<file path="src/rtl/prefix_add_sequencer.sv">
// ============================================================================
// prefix_add_sequencer : multi-precision add/sub, one 16-bit prefix adder,
//                        one slice per cycle, LSB slice first
// Revision: 1.0
// ============================================================================
`timescale 1ns/1ps
`default_nettype none

module prefix_adder (
  input  logic [15:0] i_a,
  input  logic [15:0] i_b,
  input  logic        i_cin,
  output logic [15:0] o_sum,
  output logic        o_cout
);

  logic [4:0][15:0] w_g;
  logic [4:0][15:0] w_p;
  logic [16:0]      w_c;

  assign w_g[0] = i_a & i_b;
  assign w_p[0] = i_a ^ i_b;

  // Kogge-Stone: after level l each bit holds the group (G,P) over 2^(l+1) bits
  genvar l, i;
  generate
    for (l = 0; l < 4; l++) begin : g_level
      for (i = 0; i < 16; i++) begin : g_bit
        if (i >= (1 << l)) begin : g_merge
          assign w_g[l+1][i] = w_g[l][i] | (w_p[l][i] & w_g[l][i-(1<<l)]);
          assign w_p[l+1][i] = w_p[l][i] & w_p[l][i-(1<<l)];
        end else begin : g_pass
          assign w_g[l+1][i] = w_g[l][i];
          assign w_p[l+1][i] = w_p[l][i];
        end
      end
    end

    assign w_c[0] = i_cin;
    for (i = 0; i < 16; i++) begin : g_carry
      assign w_c[i+1] = w_g[4][i] | (w_p[4][i] & i_cin);
    end
  endgenerate

  assign o_sum  = w_p[0] ^ w_c[15:0];
  assign o_cout = w_c[16];

endmodule

module prefix_add_sequencer #(
  parameter int WORDS = 4
) (
  input  logic                clk,
  input  logic                rst,
  input  logic                in_valid,
  output logic                in_ready,
  input  logic [16*WORDS-1:0] in_a,
  input  logic [16*WORDS-1:0] in_b,
  input  logic                in_op,
  input  logic                in_cin,
  output logic                out_valid,
  input  logic                out_ready,
  output logic [16*WORDS-1:0] out_sum,
  output logic                out_cout,
  output logic                out_ovf
);

  localparam int W  = 16 * WORDS;
  localparam int IW = (WORDS > 1) ? $clog2(WORDS) : 1;
  localparam logic [IW-1:0] c_LAST_IDX = IW'(WORDS - 1);

  typedef enum logic [1:0] {
    S_IDLE = 2'd0,
    S_RUN  = 2'd1,
    S_DONE = 2'd2
  } state_t;

  state_t          r_state;
  state_t          w_next;
  logic [W-1:0]    r_a;
  logic [W-1:0]    r_b;
  logic            r_op;
  logic            r_carry;
  logic [IW-1:0]   r_idx;
  logic [W-1:0]    r_res;
  logic [IW+3:0]   w_base;
  logic [15:0]     w_a_sl;
  logic [15:0]     w_b_sl;
  logic [15:0]     w_sum;
  logic            w_cout;
  logic            w_last;
  logic [W-1:0]    w_final;

  always_ff @(posedge clk or posedge rst) begin
    if (rst) r_state <= S_IDLE;
    else     r_state <= w_next;
  end

  always_comb begin
    w_next    = r_state;
    in_ready  = 1'b0;
    out_valid = 1'b0;
    case (r_state)
      S_IDLE: begin
        in_ready = 1'b1;
        if (in_valid) w_next = S_RUN;
      end
      S_RUN: begin
        if (r_idx == c_LAST_IDX) w_next = S_DONE;
      end
      S_DONE: begin
        out_valid = 1'b1;
        if (out_ready) w_next = S_IDLE;
      end
      default: w_next = S_IDLE;
    endcase
  end

  assign w_base = {r_idx, 4'b0000};
  assign w_a_sl = r_a[w_base +: 16];
  // Subtraction is A + ~B + ~borrow; the inverted borrow is loaded at accept
  assign w_b_sl = r_b[w_base +: 16] ^ {16{r_op}};
  assign w_last = (r_state == S_RUN) && (r_idx == c_LAST_IDX);

  prefix_adder u_adder (
    .i_a    (w_a_sl),
    .i_b    (w_b_sl),
    .i_cin  (r_carry),
    .o_sum  (w_sum),
    .o_cout (w_cout)
  );

  always_comb begin
    w_final = r_res;
    w_final[w_base +: 16] = w_sum;
  end

  always_ff @(posedge clk or posedge rst) begin
    if (rst) begin
      r_a      <= '0;
      r_b      <= '0;
      r_op     <= 1'b0;
      r_carry  <= 1'b0;
      r_idx    <= '0;
      r_res    <= '0;
      out_sum  <= '0;
      out_cout <= 1'b0;
      out_ovf  <= 1'b0;
    end else if (in_valid && in_ready) begin
      r_a     <= in_a;
      r_b     <= in_b;
      r_op    <= in_op;
      r_carry <= in_cin ^ in_op;
      r_idx   <= '0;
    end else if (r_state == S_RUN) begin
      r_res[w_base +: 16] <= w_sum;
      r_carry             <= w_cout;
      if (w_last) begin
        out_sum  <= w_final;
        out_cout <= w_cout ^ r_op;
        out_ovf  <= (w_a_sl[15] == w_b_sl[15]) && (w_sum[15] != w_a_sl[15]);
      end else begin
        r_idx <= r_idx + 1'b1;
      end
    end
  end

endmodule

`default_nettype wire

</file>
<file path="config.mk">
export PLATFORM = ihp-sg13g2
export DESIGN_NAME = prefix_add_sequencer
export DESIGN_NICKNAME = d
export VERILOG_FILES = /design/src/rtl/prefix_add_sequencer.sv
export SDC_FILE = /design/constraint.sdc
export NUM_CORES = 1
export LEC_CHECK = 0
export ABC_AREA = 1
export BUFFER_PORTS_ARGS = -buffer_cell sg13g2_buf_4
export CAP_MARGIN = 10
export CORE_AREA = 18 18 308 311
export CTS_CLUSTER_SIZE = 7
export DETAILED_ROUTE_END_ITERATION = 16
export DIE_AREA = 0 0 326 329
export GPL_ROUTABILITY_DRIVEN = 0
export HOLD_SLACK_MARGIN = 0.05
export PLACE_DENSITY = 0.44
export SLEW_MARGIN = 20
export SYNTH_ARGS = -nofsm -noshare
export SYNTH_HDL_FRONTEND = slang
export SYNTH_SLANG_ARGS = --single-unit
export TNS_END_PERCENT = 30
</file>
<file path="constraint.sdc">
create_clock -name clk -period 7.2 [get_ports clk]
set_input_delay 1.44 -clock clk [delete_from_list [all_inputs] [get_ports clk]]
set_output_delay 1.44 -clock clk [all_outputs]
set_load 0.005 [all_outputs]
</file>
==> results of run 1 <==
## placed cells by master (no fill, tap or decap), drive strengths merged
| cell type | instances |
|---|---|
| a21o | 1 |
| a21oi | 60 |
| a221oi | 3 |
| a22oi | 28 |
| and2 | 9 |
| buf | 370 |
| dfrbpq | 248 |
| inv | 68 |
| mux2 | 135 |
| nand2 | 203 |
| nand2b | 19 |
| nand3 | 22 |
| nand3b | 1 |
| nand4 | 18 |
| nor2 | 80 |
| nor2b | 17 |
| nor3 | 2 |
| o21ai | 87 |
| or2 | 1 |
| xnor2 | 25 |
| xor2 | 6 |
## metal layers
| metal | track usage (%) | vias up |
|---|---|---|
| Metal1 | - | 4473 |
| Metal2 | 13.7 | 3780 |
| Metal3 | 10.7 | 30 |
| Metal4 | 0.00401 | 2 |
| Metal5 | 0 | - |
## flip-flops by register name, summed over array words and instances (netlist names)
register / flops
r_b: 64
r_a: 64
r_op: 1
r_res: 48
r_idx: 2
out_ovf: 1
r_state: 2
out_cout: 1
r_carry: 1
out_sum: 64
## cells by family after synthesis
kind of cell           count (synthesis)  share of synthesized area [%]
AO/OA/AOI/OAI                        179                           8.18
XOR/XNOR                              31                           2.17
flip-flops                           248                           58.5
AND/OR/NAND/NOR                      372                           14.6
multiplexers                         135                           11.8
buffers and inverters                131                           4.77
## stage by stage
step	hold WS [ps]	utilization, %	cell area (µm²)
2_1_floorplan	268	-	20800
3_3_place_gp	282	28.4	23900
3_5_place_dp	285	28.4	23900
4_1_cts	292	31.1	26200
5_1_grt	308	31.1	26200
6_report	287	31.1	26200
## area by class of cell
class | instances | area (µm²)
repair buffers | 321 | 3790
clock buffers | 49 | 2220
clock inverters | 1 | 10.9
flip-flops and latches | 248 | 12100
inverters | 67 | 386
fillers | 5470 | 58100
multi-input cells | 717 | 7620
## worst max-delay path: stages
cell,delay [ps]
buf_4,70
nand2_1,90
buf_1,230
buf_1,240
buf_1,220
buf_1,230
buf_1,220
buf_1,240
mux2_1,200
## worst paths after layout
check                                  from          end  cells past startpoint
worst max-delay path               in_valid      r_a[14]                      9
worst min-delay path            out_sum[11]  out_sum[11]                      2
worst max register to register     r_idx[0]  out_sum[13]                     27
worst min register to register  out_sum[11]  out_sum[11]                      2
max in group asynchronous               rst       r_b[8]                      8
min in group asynchronous               rst      r_a[15]                      2
==> metrics.cfg, run 1 <==
[logic_synthesis]
synth_cells = 1096
ys_top_cells_by_area = dfrbpq_1 59%, mux2_1 12%, nand2_1 6.2%, o21ai_1 3.8%, nor2_1 2.7%
avgSynthCellArea_um2 = 18.9
seq_area_frac_synth_pct = 58.5
synth_nets = 1230
yosysUniqueCellTypes = 33
synth_common_cells = 248 x dfrbpq_1, 176 x nand2_1, 135 x mux2_1, 87 x o21ai_1, 76 x nor2_1
yosysMostFrequentCell = dfrbpq_1
ys_ff_latch = 248
yosys.area.top_type = dfrbpq_1
yosys.area.top_type_share_pct = 58.5
ys_warn_count = 1
synthesis.area_mm2 = 0.0208
ys.flop_type = dfrbpq_1

[die]
die_area_mm2 = 0.107
core_area_mm2 = 0.0842
pin_count = 202
initial_utilization_pct = 24.6
fp-row-count = 77
taps = 0
die-height_um = 329
die_w_um = 326

[cells_and_area]
layout.nets = 1534
syn_to_final_growth_pct = 26.1
n_antenna_cell = 0
post_route_cells_drive_above_1_share_pct = 20.7
final_cells = 1403

[drt]
ant_nets = 0
drtIter0Drc = 381
drc = 0
wl_per_cell_um = 35.1
metal4_length_um = 83
wl_metal2_mm = 24.5
wl_mm = 49.2
drt-pass1-iter-count = 4
vias_per_cell = 5.91
vias = 8285
top_layer = Metal5
wl_metal3_mm = 24.6

[clock_tree]
path_clk_slew_ps = 20
numClockSinks = 248
cts_hold_buf = 0
clk_latency_ps = 270
cts-root-buf = buf_16
post_cts_resized = 0
h-tree-depth = 3
cts_inserted_buffers = 45
cts_tree = done
clk_path_buf_depth = 3
post-cts-setup-buffer-count = 0

[sta]
setup_violations = 0
max_freq_ghz = 0.328
drv_fanout = 0
skew_ps = 8.39
rsz0062_at_grt = no
fin_ws_ps = 4150
tightestPinTransition_ps = 476
slew_violations = 0
period_minus_slack_ps = 3050
hold_viol = 0
period_share_pct = 42.4
relSlewSlack_pct = 81.0
tns_ps = 0

[grt]
grt_remaining_overflow = 0
grt_max_degree = 9
antenna_found_initial = 0
first_global_vias = 9123
grt_pass1_wl_mm = 71.5
grtUsageTotal_pct = 6.04

[run]
max-cap-violations = 0

[worst_setup_path]
cp_max_fo = 8
ff2ff_setup_slack_ps = 4160
required_ps = 7350
worstSetupPathType = input pin to flip-flop
critPathCaptureType = flip-flop
cp-start-kind = input pin
arrival_ps = 3200

[placed_design]
dp_cells = 1353
port_buffers = 201
pre_cts_ws_ps = 3840
hpwlAfterDp_mm = 39.5

[outcome]
run_status = completed

[min_path]
hp-class = flip-flop to flip-flop

Power of run 1 is left out: the tool's default activity adds up to more than one toggle a clock period on the data nets, which glitch-free logic cannot reach.
==> run 2: changes to the inputs <==
- ABC_AREA: 1 -> 0
- CORE_AREA: 18 18 308 311 -> 18 18 312 315
- DIE_AREA: 0 0 326 329 -> 0 0 330 333
- PLACE_DENSITY: 0.44 -> 0.45
- clock period: 7.2 -> 2.8 ns (I/O delays scaled with it)
==> run 2 against run 1 <==
Net effect: global-route usage decreased by 0.37 points; clock skew decreased by 0.61 ps; register-to-register slack got worse by 3900 ps; critical path depth increased by 3; sequential cell count unchanged; via count decreased by 5.4%; synthesized cell count decreased by 14%; design area increased by 2.7%; non-clock buffer count increased by 22; area after synthesis increased by 3.0%; die area increased by 2.5%; worst setup slack got worse by 3900 ps; critical endpoint is now r_res[47].
==> metrics.cfg, run 2 <==
[logic_synthesis]
ys_top_cells_by_area = dfrbpq_1 57%, mux2_1 16%, mux4_1 5.7%, xnor2_1 2.7%, o21ai_1 2.5%
yosys.area.top_type = dfrbpq_1
synthesis.area_mm2 = 0.0214
yosys.area.top_type_share_pct = 56.8
ys.flop_type = dfrbpq_1
avgSynthCellArea_um2 = 22.6
synth_common_cells = 248 x dfrbpq_1, 193 x mux2_1, 66 x nand2_1, 64 x buf_1, 58 x o21ai_1
ys_warn_count = 1
synth_cells = 946
yosysMostFrequentCell = dfrbpq_1
synth_nets = 1080
ys_ff_latch = 248
seq_area_frac_synth_pct = 56.8
yosysUniqueCellTypes = 33

[sta]
max_freq_ghz = 0.398
tns_ps = 0
slew_violations = 0
drv_fanout = 0
tightestPinTransition_ps = 438
period_share_pct = 89.8
hold_viol = 0
skew_ps = 7.78
relSlewSlack_pct = 82.5
period_minus_slack_ps = 2510
setup_violations = 0
rsz0062_at_grt = no

[cells_and_area]
regArea_mm2 = 0.0121
layout_top_registers = out_sum: 64 flops, r_a: 64 flops, r_b: 64 flops
syn_to_final_growth_pct = 25.8
final_core_util_pct = 31.1
multi_input_area_mm2 = 0.00840
layout.nets = 1391
layout_common_cells = 248 x dfrbpq_1, 204 x buf_4, 193 x mux2_1
fillers = 5549
n_antenna_cell = 0
post_route_cells_drive_above_1_share_pct = 21.0
final_common_cell = dfrbpq_1

[worst_setup_path]
r2r-end = r_res[47]
path_delay_family = simple AND/OR/NAND/NOR gates
r2r_start = r_idx[0]
cp_max_fo = 6
cp_slowest_cell = mux4_1
critPathCaptureType = flip-flop
reg2reg_depth = 12
worstSetupPathType = flip-flop to flip-flop
endpoint = r_res[47]
cp.buffers_inverters = 2
crit_chain = buf_4, mux4_1, or2_1, a22oi_1, a221oi_1, or3_1, nor4_2, a221oi_1, nor3_2, xor2_1, buf_1, o21ai_1
cp_slowest_stage_delay_ps = 350
cpMostUsedCell = a221oi_1
required_ps = 2940
path_depth = 12
arrival_ps = 2660
ff2ff_setup_slack_ps = 290
cp-start-kind = flip-flop
crit_path_start = r_idx[0]

[drt]
wl_mm = 47.7
vias = 7834
drc = 0
drtIter0Drc = 279
wl_per_cell_um = 37.9
wl_metal2_mm = 23.0
ant_nets = 0
drt-pass1-iter-count = 4
metal4_length_um = 251
wl_metal3_mm = 24.5
vias_per_cell = 6.22
top_layer = Metal5

[clock_tree]
post_cts_resized = 0
numClockSinks = 248
path_clk_slew_ps = 20
cts-root-buf = buf_16
cts_tree = done
clk_latency_ps = 270
clk_path_buf_depth = 3
cts_hold_buf = 0
cts_inserted_buffers = 45
h-tree-depth = 3

[placed_design]
hpwlAfterDp_mm = 38.5
port_buffers = 201

[die]
die_w_um = 330
die-height_um = 333
pin_count = 202
fp-row-count = 78
core_area_mm2 = 0.0866
initial_utilization_pct = 24.7
die_area_mm2 = 0.110
taps = 0

[grt]
first_global_vias = 8811
grt_max_degree = 9
grt_pass1_wl_mm = 69.5
grt_remaining_overflow = 0
grtUsageTotal_pct = 5.67
antenna_found_initial = 0

[min_path]
hp-class = flip-flop to flip-flop

[outcome]
run_status = completed

[run]
max-cap-violations = 0

## run 2: kinds of logic (layout without fill, tap and decap cells)
| family | after synthesis | count (layout) | synth area share, % |
|---|---|---|---|
| flops | 248 | 248 | 56.8 |
| mux | 225 | 225 | 22.1 |
| simple gates | 205 | 205 | 8.33 |
| compound gates | 121 | 121 | 5.77 |
| buf+inv | 101 | 415 | 3.85 |
| xor+xnor | 46 | 46 | 3.12 |
## run 2: cell type report
| class | count | area share, % |
|---|---|---|
| timing repair buffer | 343 | 14.8 |
| multi-input combinational | 597 | 31.2 |
| inverter | 22 | 0.465 |
| clock inverter | 1 | 0.0405 |
| clock buffer | 49 | 8.26 |
| sequential | 248 | 45.2 |
## run 2: metal layers
layer,GRT usage (%),vias up
Metal5,0,-
Metal4,0,2
Metal3,10.7,52
Metal2,12.1,3558
Metal1,-,4222
## run 2: worst min-delay path, cell delays in order, from the launching register on
cell,delay (ps)
dfrbpq_1,170
nand2_1,40
o21ai_1,40
## run 2: how the worst min path moves through the flow
stage / slack, ps / from / cells after the start / endpoint
2_1_floorplan: 260 / r_res[11] / 2 / r_res[11]
3_3_place_gp: 270 / r_res[7] / 2 / r_res[7]
3_5_place_dp: 280 / r_res[2] / 2 / r_res[2]
4_1_cts: 280 / r_res[38] / 2 / r_res[38]
5_1_grt: 300 / r_res[7] / 2 / r_res[7]
6_report: 280 / r_res[38] / 2 / r_res[38]
## run 2: what timing repair did
item,in CTS,in global routing
hold endpoints to repair,0,0
setup buffers,0,2
endpoints found under the setup margin,0,4
## run 2: per-stage QoR
stage | area, µm² | setup slack [ps] | hold slack [ps] | std cells
2_1_floorplan | 21400 | 665 | 262 | 946
3_3_place_gp | 24600 | 252 | 273 | 1208
3_5_place_dp | 24600 | 228 | 278 | 1208
4_1_cts | 26900 | 220 | 285 | 1258
5_1_grt | 26900 | 23.9 | 295 | 1260
6_report | 26900 | 286 | 281 | 1260
Power of run 2 is left out for the same reason.
==> run 3: changes to the inputs <==
- CORE_AREA: 18 18 312 315 -> 18 18 251 254
- DIE_AREA: 0 0 330 333 -> 0 0 269 272
- PLACE_DENSITY: 0.45 -> 0.65
==> run 3 against run 2 <==
Net effect: hold slack improved by 0.52 ps; core utilization grew 18 points; critical endpoint is now out_sum[60]; final cell count is 1.2% lower; fmax down 2.9%; routed wire length is 12% lower; non-clock buffer count down 15; critical path depth increased by 1; via count shrank 0.24%; design area fell by 1.2%; worst setup slack got worse by 75 ps; first-iteration DRC count is 43% higher.
==> metrics.cfg, run 3 (synthesis results as in run 2) <==
[clock_tree]
h-tree-depth = 3
clk_latency_ps = 300
numClockSinks = 248
path_clk_slew_ps = 20
cts_inserted_buffers = 45
cts-root-buf = buf_8
cts_tree = done
clk_path_buf_depth = 3
cts_hold_buf = 0

[sta]
fin_ws_ps = 211
hold_viol = 0
drv_fanout = 0
period_share_pct = 92.5
slew_violations = 0
relSlewSlack_pct = 71.2
period_minus_slack_ps = 2590
setup_violations = 0
skew_ps = 9.19
tightestPinTransition_ps = 722
max_freq_ghz = 0.386

[cells_and_area]
fin_area_mm2 = 0.0266
post_route_cells_drive_above_1_share_pct = 21.2
n_antenna_cell = 0
final_cells = 1245
layout_top_registers = out_sum: 64 flops, r_a: 64 flops, r_b: 64 flops
final_core_util_pct = 48.8
final_common_cell = dfrbpq_1
layout.nets = 1376
syn_to_final_growth_pct = 24.4
layout_common_cells = 248 x dfrbpq_1, 203 x buf_4, 193 x mux2_1

[die]
fp-row-count = 62
die_w_um = 269
die_area_mm2 = 0.0732
die-height_um = 272
initial_utilization_pct = 39.3
pin_count = 202
taps = 0
core_area_mm2 = 0.0544

[worst_setup_path]
cp_max_fo = 8
critPathCaptureType = flip-flop
arrival_ps = 2760
worstSetupPathType = flip-flop to flip-flop
required_ps = 2970
cp-start-kind = flip-flop

[drt]
wl_per_cell_um = 33.9
wl_metal3_mm = 21.9
wl_mm = 42.2
metal4_length_um = 516
vias = 7815
top_layer = Metal4
drt-pass1-iter-count = 4
wl_metal2_mm = 19.7
ant_nets = 0
drtIter0Drc = 400
drc = 0
vias_per_cell = 6.28

[run]
max-cap-violations = 0

[grt]
first_global_vias = 8525
grt_pass1_wl_mm = 63.3
antenna_found_initial = 0
grtUsageTotal_pct = 7.54
grt_remaining_overflow = 0
grt_max_degree = 9

[outcome]
run_status = completed

[placed_design]
hpwlAfterDp_mm = 34.0
pre_cts_ws_ps = 26.0
dpl_cell_area_mm2 = 0.0245
dp_cells = 1187
port_buffers = 201

[min_path]
hp-class = flip-flop to flip-flop

-- run 3: cell types whose count changed in the layout (fill, tap and decap cells not counted), sizes merged --
| cell | delta |
|---|---|
| buf | -15 |
-- run 3: final timing paths --
path,start,to,slack [ps],depth (start not counted)
min,r_res[32],r_res[32],280,2
max reg2reg,r_idx[0],out_sum[60],210,13
max in group asynchronous,rst,r_b[23],1460,6
max,r_idx[0],out_sum[60],210,13
min reg2reg,r_res[32],r_res[32],280,2
min in group asynchronous,rst,r_state[0],630,3
-- run 3: worst max-delay path, stage by stage (launching register included) --
cell	delay, ps
dfrbpq_1	340
buf_1	210
buf_2	210
mux4_1	360
xnor2_1	170
or4_1	180
a21oi_1	90
o21ai_1	60
buf_2	110
buf_1	90
a22oi_1	120
xor2_1	320
and2_1	170
a21oi_1	30
-- run 3: final cells by class --
cell class	instances	area [µm²]
repair buffers	328	3870
flip-flops and latches	248	12100
multi-input cells	597	8400
fillers	2941	27900
clock inverters	1	10.9
clock buffers	49	2030
inverters	22	125
-- run 3: stage by stage --
step	TNS [ps]	hold WS [ps]
finish	0	281
global route	-16.0	295
CTS	0	284
detailed placement	0	278
global placement	0	273
floorplan	0	262
-- run 3: what timing repair did --
action | CTS | global route
setup buffers | 0 | 8
gates resized for setup | 0 | 3
endpoints found under the setup margin | 0 | 23
-- run 3: metal layers --
metal	up-vias	GRT usage (%)
Metal1	4195	-
Metal2	3532	16.3
Metal3	88	14.1
Metal4	0	0
Metal5	-	0
Power of run 3 is left out for the same reason.
